`config.mk`:
```
export PLATFORM = ihp-sg13g2
export DESIGN_NAME = rs232_rx_flat
export DESIGN_NICKNAME = d
export VERILOG_FILES = /design/src/rtl/rs232_rx_if.sv /design/src/rtl/rs232_rx.sv /design/src/flat_wrapper.sv
export SDC_FILE = /design/constraint.sdc
export NUM_CORES = 1
export LEC_CHECK = 0
export BUFFER_PORTS_ARGS = -buffer_cell sg13g2_buf_2
export CAP_MARGIN = 20
export CORE_MARGIN = 20
export CORE_UTILIZATION = 48
export CTS_BUF_LIST = sg13g2_buf_16
export DETAILED_ROUTE_END_ITERATION = 6
export HOLD_SLACK_MARGIN = 0.12
export PLACE_DENSITY = 0.69
export SLEW_MARGIN = 20
export SYNTH_ARGS = -nofsm -noshare
export SYNTH_HDL_FRONTEND = slang
export SYNTH_SLANG_ARGS = --single-unit
```
`constraint.sdc`:
```
create_clock -name clk -period 1.45 [get_ports clk]
set_input_delay 0.3625 -clock clk [delete_from_list [all_inputs] [get_ports clk]]
set_output_delay 0.3625 -clock clk [all_outputs]
set_load 0.05 [all_outputs]
```
`src/rtl/rs232_rx_if.sv`:
```
// Byte handshake between the RS-232 receiver and the processor-side consumer.
interface rs232_rx_if;
  logic [7:0] data_out;
  logic       data_ready;
  logic       data_ack;
  logic       overrun;
  logic       frame_err;

  modport master (
    output data_out,
    output data_ready,
    output overrun,
    output frame_err,
    input  data_ack
  );

  modport slave (
    input  data_out,
    input  data_ready,
    input  overrun,
    input  frame_err,
    output data_ack
  );
endinterface

```
`src/rtl/rs232_rx.sv`:
```
// 8N1 UART receiver: oversamples rxd at 8x baud, decides each bit by a
// 3-sample majority vote and hands bytes over through a ready/ack handshake.
module rs232_rx #(
  parameter int SYNC_STAGES = 2
) (
  input  logic          clk,
  input  logic          reset,
  input  logic          rx_en,
  input  logic          rxd,
  rs232_rx_if.master    bus
);

  typedef enum logic [1:0] {
    IDLE  = 2'd0,
    START = 2'd1,
    DATA  = 2'd2,
    STOP  = 2'd3
  } state_t;

  logic [SYNC_STAGES-1:0] sync_q;
  logic                   rxd_s;

  state_t     state;
  logic [2:0] phase;
  logic [2:0] bitidx;
  logic [7:0] shreg;
  logic       samp3;
  logic       samp4;

  logic       maj;
  logic       stop_tick;
  logic       publish;
  logic       stop_bad;

  logic [7:0] data_out_q;
  logic       data_ready_q;
  logic       overrun_q;
  logic       frame_err_q;

  assign rxd_s = sync_q[SYNC_STAGES-1];

  // The phase-5 sample is taken straight from rxd_s so the vote completes on that tick.
  assign maj       = (samp3 & samp4) | (samp3 & rxd_s) | (samp4 & rxd_s);
  assign stop_tick = rx_en && (state == STOP) && (phase == 3'd5);
  assign publish   = stop_tick && maj;
  assign stop_bad  = stop_tick && !maj;

  assign bus.data_out   = data_out_q;
  assign bus.data_ready = data_ready_q;
  assign bus.overrun    = overrun_q;
  assign bus.frame_err  = frame_err_q;

  // Bring the asynchronous line into the clk domain; idles high out of reset.
  always_ff @(posedge clk or posedge reset) begin
    if (reset) begin
      sync_q <= '1;
    end else begin
      sync_q <= {sync_q[SYNC_STAGES-2:0], rxd};
    end
  end

  // Frame FSM, bit-phase counter and mid-bit sampling, advanced only on rx_en ticks.
  always_ff @(posedge clk or posedge reset) begin
    if (reset) begin
      state  <= IDLE;
      phase  <= 3'd0;
      bitidx <= 3'd0;
      shreg  <= 8'h00;
      samp3  <= 1'b0;
      samp4  <= 1'b0;
    end else if (rx_en) begin
      if (phase == 3'd3) begin
        samp3 <= rxd_s;
      end
      if (phase == 3'd4) begin
        samp4 <= rxd_s;
      end
      case (state)
        IDLE: begin
          phase <= 3'd0;
          if (!rxd_s) begin
            state <= START;
            phase <= 3'd1;
          end
        end
        START: begin
          if ((phase == 3'd5) && maj) begin
            state <= IDLE;
            phase <= 3'd0;
          end else if (phase == 3'd7) begin
            state  <= DATA;
            bitidx <= 3'd0;
            phase  <= 3'd0;
          end else begin
            phase <= phase + 3'd1;
          end
        end
        DATA: begin
          phase <= phase + 3'd1;
          if (phase == 3'd5) begin
            shreg <= {maj, shreg[7:1]};
          end
          if (phase == 3'd7) begin
            if (bitidx == 3'd7) begin
              state <= STOP;
            end else begin
              bitidx <= bitidx + 3'd1;
            end
          end
        end
        STOP: begin
          if (phase == 3'd5) begin
            state <= IDLE;
            phase <= 3'd0;
          end else begin
            phase <= phase + 3'd1;
          end
        end
        default: begin
          state <= IDLE;
          phase <= 3'd0;
        end
      endcase
    end
  end

  // Consumer handshake on every clk: publish, acknowledge, overrun and framing-error pulse.
  always_ff @(posedge clk or posedge reset) begin
    if (reset) begin
      data_out_q   <= 8'h00;
      data_ready_q <= 1'b0;
      overrun_q    <= 1'b0;
      frame_err_q  <= 1'b0;
    end else begin
      frame_err_q <= stop_bad;
      if (publish) begin
        data_out_q   <= shreg;
        data_ready_q <= 1'b1;
        overrun_q    <= data_ready_q && !bus.data_ack;
      end else if (bus.data_ack && data_ready_q) begin
        data_ready_q <= 1'b0;
        overrun_q    <= 1'b0;
      end
    end
  end

endmodule

```
`src/flat_wrapper.sv`:
```
// flat-port wrapper written by rule: the top's interface ports become plain ports
module rs232_rx_flat 
#(
  parameter int SYNC_STAGES = 2
)
  (clk, reset, rx_en, rxd, bus_data_out, bus_data_ready, bus_overrun, bus_frame_err, bus_data_ack);
  rs232_rx_if bus_i ();
  input  logic clk;
  input  logic reset;
  input  logic rx_en;
  input  logic rxd;
  output wire logic [$bits(bus_i.data_out)-1:0] bus_data_out;
  output wire logic [$bits(bus_i.data_ready)-1:0] bus_data_ready;
  output wire logic [$bits(bus_i.overrun)-1:0] bus_overrun;
  output wire logic [$bits(bus_i.frame_err)-1:0] bus_frame_err;
  input wire logic [$bits(bus_i.data_ack)-1:0] bus_data_ack;
  assign bus_data_out = bus_i.data_out;
  assign bus_data_ready = bus_i.data_ready;
  assign bus_overrun = bus_i.overrun;
  assign bus_frame_err = bus_i.frame_err;
  assign bus_i.data_ack = bus_data_ack;
  rs232_rx #(.SYNC_STAGES(SYNC_STAGES)) u_core (.clk(clk), .reset(reset), .rx_en(rx_en), .rxd(rxd), .bus(bus_i));
endmodule
```
==> out/results.txt, run 1 <==
post-route setup TNS: 0 ns
total wire length: 3690 um
TritonCTS Sinks: 31
hold path depth: 0
DR DRC count: 0
worst hold-check path type: flip-flop to flip-flop
Multi-input gate area: 969 um^2
count of buffers from port buffering: 15
xor-xnor portion of the synthesized cell area: 1.14%
power density cells: 950 nW/um^2
CTS Buf Count: 9
WL/cell: 23.3 um
Critical Path Source Type: input port
top cell type's share of synthesized area: 59.5%
synthesis-stage register bit count: 31
post-synthesis cell area: 2550 um^2
slew margin rel.: 90.0%
actual slew at the worst max-slew pin: 0.250 ns
row cnt: 18
final hold viol count: 0
full die area: 12700 um^2
vias post-DR: 985
fmax: 0.835 GHz
GR peak layer: Metal2
Gate Count Post-Synth: 126
drt initial violations: 40
Endpoint, Worst Hold: u_core.sync_q[1]
Root Buffer: buf_16
TAP cells: 0
Leakage Power: 135 nW
DR vias/cell: 6.23
Internal: 2.40 mW
final worst slack: 0.253 ns
r2r endpoint: u_core.bus.data_out[7]
pins over their fanout limit: 0
first-pass GRT wire length: 6160 um
Filler Cells Inserted: 230
Final period util: 82.5%
postcts setup bufs: 0
RR Startpoint: u_core.phase[2]
Area Growth Syn to Fin: 23.7%
max-slew violation count: 0
Setup WS pre-CTS: 0.0977 ns
Metal4 Use GR: 0%
compound-cell area share of the yosys netlist: 6.26%
CP max FO: 8
vias in the first global route: 1038
critical path endpoint category: flip-flop
Worst EP arrival: 1.23 ns
Setup Skew: 0.00186 ns
Final setup viols: 0
largest net degree at the start of global routing: 9
Ant. Diodes: 0
worst hold start: u_core.sync_q[0]
IO Pins: 16
worst r2r path cells: 4
initial core utilization: 51.7%
R2R setup slack: 0.31 ns
Syn Area/Cell: 20.2 um^2
antenna-violating nets left: 0
crit path time final: 1.20 ns
Gate power share: 12.2%
gr ovfl total: 0
mux cell area share after synthesis: 13.5%
core area: 4930 um^2
Max Cap Viol: 0
Synth area leader: dfrbpq_1
number of synthesis warnings: 1
GR Metal2 Demand/Resource: 12.2%
CTS max path bufs: 2
Gates resized, CTS repair: 0
RSZ-0062 raised after global routing: false
cts hold-fix bufs: 0
H-tree Lvls: 3
hpwl dp: 2770 um
Clock Latency Late Sink: 0.16 ns
Synth cell types: 27
Setup CP Type: input port to flip-flop
maximum VDD drop: 6280 uV
Die Y: 113 um
GRT Total Usage: 4.57%
CP required: 1.48 ns
CTS tree: built
Area contributors post-synth: dfrbpq_1 60%, mux2_1 14%, nor2_1 3.1%, a21oi_1 2.8%, nand2_1 2.6%
largest family of logic cells by synthesized area: simple AND/OR/NAND/NOR gates
sequential fraction of the synthesis area: 59.5%
nets: 164
die width: 113 um
register area: 1520 um^2
status: finished clean
Sequential Power Share: 47.9%
DR pass1 iterations: 4
Synthesized Nets: 131
global-route Metal3 utilization: 6.81%
sw frac: 20.0%
initial antenna violation count: 0
Clock transition at path regs: 0.02 ns
Clk pwr share: 39.9%
layout cell share with drive strength beyond 1: 19.0%
Psw: 0.600 mW
Simple-Gate Fraction of Synth Area: 17.1%
GP Congestion: 0.468
==> worst max-delay path by stage <==
stage / start / to / cells after the start
CTS: rx_en / u_core.bus.data_out[7] / 5
floorplan: rx_en / u_core.bus.data_out[0] / 4
global placement: rx_en / u_core.bus.data_out[6] / 5
detailed placement: rx_en / u_core.bus.data_out[7] / 5
global route: rx_en / u_core.bus.data_out[7] / 5
finish: rx_en / u_core.bus.data_out[7] / 5
==> per-stage QoR <==
stage	total power, mW	util [%]	cells	cell area [um^2]	hold WS [ns]
after global placement	1.80	55.6	148	2740	0.187
after detailed placement	1.80	55.6	148	2740	0.189
after floorplan	1.71	-	126	2550	0.184
final	3.00	64.0	158	3160	0.193
after global routing	3.10	64.0	158	3160	0.201
after CTS	3.01	64.0	158	3160	0.195
==> cell usage in the layout (no fill, tap or decap) <==
| cell | count |
|---|---|
| o21ai_1 | 5 |
| dfrbpq_1 | 31 |
| nor2b_1 | 3 |
| nand3b_1 | 1 |
| nand3_1 | 2 |
| and3_1 | 1 |
| a221oi_1 | 2 |
| nor2_1 | 11 |
| nand2_1 | 9 |
| buf_1 | 7 |
| mux2_1 | 19 |
| and4_1 | 1 |
| nor2_2 | 1 |
| buf_16 | 9 |
| a21oi_1 | 8 |
| nor4_1 | 1 |
| nand2b_1 | 5 |
| a21o_1 | 1 |
| inv_1 | 10 |
| nor2b_2 | 1 |
| or2_1 | 1 |
| nand4_1 | 4 |
| xor2_1 | 1 |
| or3_2 | 1 |
| and2_1 | 1 |
| nor3_1 | 3 |
| nor4_2 | 1 |
| buf_2 | 17 |
| xnor2_1 | 1 |
==> synthesized netlist by cell type <==
library cell and instances:
a21o_1 1, a21oi_1 8, a221oi_1 2, and2_1 1, and3_1 1, and4_1 1
buf_1 2, dfrbpq_1 31, inv_1 9, mux2_1 19, nand2_1 9, nand2b_1 5
nand3_1 2, nand3b_1 1, nand4_1 4, nor2_1 11, nor2_2 1, nor2b_1 3
nor2b_2 1, nor3_1 3, nor4_1 1, nor4_2 1, o21ai_1 5, or2_1 1
or3_2 1, xnor2_1 1, xor2_1 1
==> layer usage <==
metal	vias to the layer above	wire length (um)
Metal1	530	-
Metal2	445	2020
Metal3	10	1630
Metal4	0	38
Metal5	-	0
==> layout make-up <==
class                   instances  share of cell area (%)
flip-flops and latches         31                    48.1
multi-input cells              84                    30.7
clock buffers                   9                    12.9
repair buffers                 24                    6.50
inverters                       9                    1.55
clock inverters                 1                   0.173
==> power by group through the flow <==
stage | Sequential (mW) | Combinational [mW] | Clock (mW)
after floorplan | 1.44 | 0.272 | 0
after CTS | 1.43 | 0.366 | 1.21
after detailed placement | 1.44 | 0.364 | 0
after global routing | 1.45 | 0.406 | 1.25
final | 1.44 | 0.365 | 1.20
after global placement | 1.44 | 0.359 | 0
==> worst max-delay path: stages <==
cell	delay (ns)
buf_2	0.09
nor2b_2	0.14
nand4_1	0.16
nor2_2	0.25
mux2_1	0.22
==> flip-flops by register name (all words and copies together) (netlist names) <==
name / flops
u_core.bus.overrun: 1
u_core.bus.data_ready: 1
u_core.bitidx: 3
u_core.bus.data_out: 8
u_core.phase: 3
u_core.samp3: 1
u_core.bus.frame_err: 1
u_core.samp4: 1
u_core.shreg: 8
u_core.sync_q: 2
u_core.state: 2
==> cells by family after synthesis <==
kind of cell | count (synthesis)
AOI/OAI and AO/OA | 16
xor gates and xnor gates | 2
buffers and inverters | 11
DFF | 31
muxes | 19
and+or+nand+nor | 47
Power figures use the tool's default switching activity.
==> run 2: changes to the inputs <==
--- a/config.mk
+++ b/config.mk
@@ -12,7 +12,7 @@
 export CTS_BUF_LIST = sg13g2_buf_16
 export DETAILED_ROUTE_END_ITERATION = 6
 export HOLD_SLACK_MARGIN = 0.12
-export PLACE_DENSITY = 0.69
+export PLACE_DENSITY = 0.72
 export SLEW_MARGIN = 20
 export SYNTH_ARGS = -nofsm -noshare
 export SYNTH_HDL_FRONTEND = slang
==> constraint.sdc (replaced) <==
create_clock -name clk -period 1.1 [get_ports clk]
set_input_delay 0.275 -clock clk [delete_from_list [all_inputs] [get_ports clk]]
set_output_delay 0.275 -clock clk [all_outputs]
set_load 0.05 [all_outputs]
==> out/results.txt, run 2 (synthesis results as in run 1) <==
row cnt: 18
count of buffers from port buffering: 15
Final setup viols: 0
Setup CP Type: flip-flop to flip-flop
hold slack: 0.190 ns
slew margin rel.: 89.1%
core area: 4930 um^2
Leakage Power: 132 nW
final hold viol count: 0
CTS max path bufs: 2
die width: 113 um
critical path endpoint category: flip-flop
hpwl dp: 2760 um
TAP cells: 0
Overall Power: 4.00 mW
drt initial violations: 36
CP max FO: 8
Worst EP arrival: 1.08 ns
GP Congestion: 0.469
status: finished clean
DR vias/cell: 6.00
CTS Buf Count: 9
layout cell share with drive strength beyond 1: 20.2%
CTS tree: built
DR pass1 iterations: 4
most frequent cells in the layout: 30 x dfrbpq_1, 19 x mux2_1, 17 x buf_2, 11 x nor2_1
CP required: 1.14 ns
first-pass GRT wire length: 6280 um
Area Growth Syn to Fin: 26.5%
Ant. Diodes: 0
DR DRC count: 0
largest net degree at the start of global routing: 9
total wire length: 3930 um
slowest stage cell, crit path: a21oi_1
Final period util: 94.5%
Critical Path Source Type: flip-flop
max-slew violation count: 0
IO Pins: 16
Root Buffer: buf_16
postcts setup bufs: 0
most common cell after layout, fill and taps aside: dfrbpq_1
vias post-DR: 978
Max Cap Viol: 0
Die Y: 113 um
vias in the first global route: 990
WL/cell: 24.1 um
CP Cell Sequence: nand2b_1 > a21oi_1 > nor2_2 > buf_8 > mux2_1
crit path time final: 1.04 ns
max incr delay on CP: 0.25 ns
GRT Total Usage: 4.73%
R2R setup slack: 0.06 ns
antenna-violating nets left: 0
initial antenna violation count: 0
worst hold-check path type: flip-flop to flip-flop
actual slew at the worst max-slew pin: 0.273 ns
Clock transition at path regs: 0.02 ns
H-tree Lvls: 3
initial core utilization: 51.7%
full die area: 12700 um^2
power density cells: 1240 nW/um^2
TritonCTS Sinks: 31
Clock Latency Late Sink: 0.16 ns
Setup Skew: 0.00199 ns
RSZ-0062 raised after global routing: false
maximum VDD drop: 5850 uV
fmax: 0.962 GHz
nets: 169
gr ovfl total: 0
pins over their fanout limit: 0
-- run 2: changes by cell type in the layout (fill, tap and decap cells not counted), sizes merged --
cell  delta
buf      +5
-- run 2: worst paths after layout --
kind	to	startpoint	cells after the start
worst max-delay path	u_core.bus.data_out[5]	u_core.sync_q[1]	5
worst min-delay path	u_core.sync_q[1]	u_core.sync_q[0]	0
worst max register to register	u_core.bus.data_out[5]	u_core.sync_q[1]	5
worst min register to register	u_core.sync_q[1]	u_core.sync_q[0]	0
max in group asynchronous	u_core.bus.data_out[3]	reset	3
min in group asynchronous	u_core.sync_q[1]	reset	2
-- run 2: power by group --
part / total (mW) / switching (mW) / internal, mW
combinational: 0.520 / 0.293 / 0.227
clock: 1.59 / 0.404 / 1.19
sequential: 1.89 / 0.128 / 1.76
-- run 2: layout make-up --
type,count,area [um^2]
fill,237,1710
sequential,31,1520
multi-input combinational,84,969
clock buffer,9,408
timing repair buffer,29,274
inverter,9,49.0
clock inverter,1,5.44
-- run 2: layer usage --
metal	wire, um	vias to the layer above	global-route usage, %
Metal2	2320	424	13.1
Metal3	1550	14	6.70
Metal4	51	0	0
Metal1	-	540	-
Metal5	0	-	0
-- run 2: worst max-delay path: cells and delay by family, from the launching register on --
family,cells,cell delay (ns)
multiplexers,1,0.13
flip-flops,1,0.24
AO/OA/AOI/OAI,1,0.25
buffers and inverters,1,0.10
AND/OR/NAND/NOR,2,0.19
-- run 2: repair_timing --
| item | 4_1_cts | 5_1_grt |
|---|---|---|
| resized for setup | 0 | 2 |
| setup endpoints to repair | 0 | 2 |
| hold buffers | 0 | 0 |
-- run 2: stage by stage --
| step | area, um^2 | setup WS (ns) | TNS [ns] | cells | utilization, % |
|---|---|---|---|---|---|
| after floorplan | 2550 | -0.0267 | -0.214 | 126 | - |
| after CTS | 3220 | 0.0265 | 0 | 163 | 65.3 |
| after detailed placement | 2810 | -0.0457 | -0.240 | 153 | 57.0 |
| after global placement | 2810 | -0.0158 | -0.0277 | 153 | 57.0 |
| after global routing | 3230 | 0.00118 | 0 | 163 | 65.4 |
| final | 3230 | 0.0605 | 0 | 163 | 65.4 |
==> run 3: changes to the inputs <==
--- a/config.mk
+++ b/config.mk
@@ -13,6 +13,7 @@
 export DETAILED_ROUTE_END_ITERATION = 6
 export HOLD_SLACK_MARGIN = 0.12
 export PLACE_DENSITY = 0.72
+export REMOVE_ABC_BUFFERS = 1
 export SLEW_MARGIN = 20
 export SYNTH_ARGS = -nofsm -noshare
 export SYNTH_HDL_FRONTEND = slang
==> out/results.txt, run 3 (synthesis results as in run 1) <==
status: finished clean
max-slew violation count: 0
Clock Latency Late Sink: 0.16 ns
actual slew at the worst max-slew pin: 0.214 ns
CP required: 1.14 ns
Die Y: 113 um
CTS Buf Count: 9
postcts setup bufs: 0
drt initial violations: 31
gr ovfl total: 0
cts hold-fix bufs: 0
Root Buffer: buf_16
first-pass GRT wire length: 6400 um
vias post-DR: 1016
row cnt: 18
Final setup viols: 0
most frequent cells in the layout: 31 x dfrbpq_1, 19 x mux2_1, 16 x buf_2, 14 x buf_1, 11 x nor2_1
die width: 113 um
max incr delay on CP: 0.20 ns
CP delay by family, top: simple AND/OR/NAND/NOR gates
TritonCTS Sinks: 31
CTS tree: built
total wire length: 3920 um
power density cells: 1220 nW/um^2
crit path time final: 1.01 ns
Cell Count, Final, Fillers Out: 168
Setup Skew: 0.00202 ns
WL/cell: 23.3 um
CTS max path bufs: 2
slew margin rel.: 91.5%
fmax: 0.988 GHz
Bufs and invs on worst path: 2
largest net degree at the start of global routing: 9
Max Cap Viol: 0
Overall Power: 4.00 mW
nets: 174
TAP cells: 0
core area: 4930 um^2
Area Growth Syn to Fin: 28.9%
DR DRC count: 0
Setup CP Type: flip-flop to flip-flop
RSZ-0062 raised after global routing: false
utilization after layout: 66.7%
DR vias/cell: 6.05
DP Cell Count: 158
slowest stage cell, crit path: dfrbpq_1
Worst EP arrival: 1.05 ns
full die area: 12700 um^2
Critical Path Source Type: flip-flop
initial antenna violation count: 0
most common cell after layout, fill and taps aside: dfrbpq_1
Leakage Power: 129 nW
pins over their fanout limit: 0
IO Pins: 16
CP Cell Sequence: buf_1 > nand2_1 > nor4_2 > buf_8 > mux2_1
maximum VDD drop: 13500 uV
initial core utilization: 51.7%
Metal3 routed WL: 1560 um
GRT Total Usage: 4.78%
CP max FO: 8
layout cell share with drive strength beyond 1: 20.2%
Routed Metal2 length: 2290 um
Ant. Diodes: 0
Clock transition at path regs: 0.02 ns
DR pass1 iterations: 4
Final period util: 92.0%
critical path endpoint category: flip-flop
H-tree Lvls: 3
vias in the first global route: 1094
worst hold-check path type: flip-flop to flip-flop
DR WL Metal4: 64 um
final hold viol count: 0
count of buffers from port buffering: 15
hpwl dp: 2910 um
GP Congestion: 0.469
antenna-violating nets left: 0
[run 3: what timing repair did]
action | in CTS | in global routing
setup endpoints to repair | 0 | 2
hold endpoints to repair | 0 | 0
resized for setup | 0 | 1
[run 3: area by class of cell]
cell class                      count  area (um^2)
Inverter                            9         49.0
Multi-Input combinational cell     84          976
Sequential cell                    31         1520
Clock buffer                        9          408
Fill cell                         225         1640
Timing Repair Buffer               34          332
Clock inverter                      1         5.44
[run 3: worst paths after layout]
check / startpoint / endpoint / slack (ns) / cells after the start
worst max-delay path: u_core.phase[0] / u_core.shreg[4] / 0.09 / 5
worst min-delay path: u_core.sync_q[0] / u_core.sync_q[1] / 0.20 / 0
worst max register to register: u_core.phase[0] / u_core.shreg[4] / 0.09 / 5
worst min register to register: u_core.sync_q[0] / u_core.sync_q[1] / 0.20 / 0
max in group asynchronous: reset / u_core.shreg[5] / 0.39 / 3
min in group asynchronous: reset / u_core.bus.data_ready / 0.42 / 2
[run 3: worst register-to-register path, stage delays in order, from the launching register on]
cell and delay, ns:
dfrbpq_1 0.20, buf_1 0.13, nand2_1 0.10, nor4_2 0.17, buf_8 0.13, mux2_1 0.16
[run 3: routing by layer]
metal,part of all wire [%],global-route usage [%]
Metal2,58,12.8
Metal3,40,6.95
Metal4,1.6,0.115
Metal5,0,0
[run 3: stage by stage]
| stage | setup slack (ns) | TNS, ns | cell area [um^2] | hold slack, ns |
|---|---|---|---|---|
| finish | 0.0881 | 0 | 3290 | 0.197 |
| global route | 0.00320 | 0 | 3290 | 0.199 |
| CTS | 0.0698 | 0 | 3280 | 0.199 |
| detailed placement | -0.0214 | -0.0474 | 2870 | 0.194 |
| global placement | 0.00558 | 0 | 2870 | 0.186 |
| floorplan | -0.0427 | -0.342 | 2540 | 0.184 |
[run 3: power by group]
| group | switching [mW] | internal, mW |
|---|---|---|
| clock network | 0.393 | 1.19 |
| registers | 0.103 | 1.76 |
| logic | 0.316 | 0.249 |
| total | 0.813 | 3.19 |
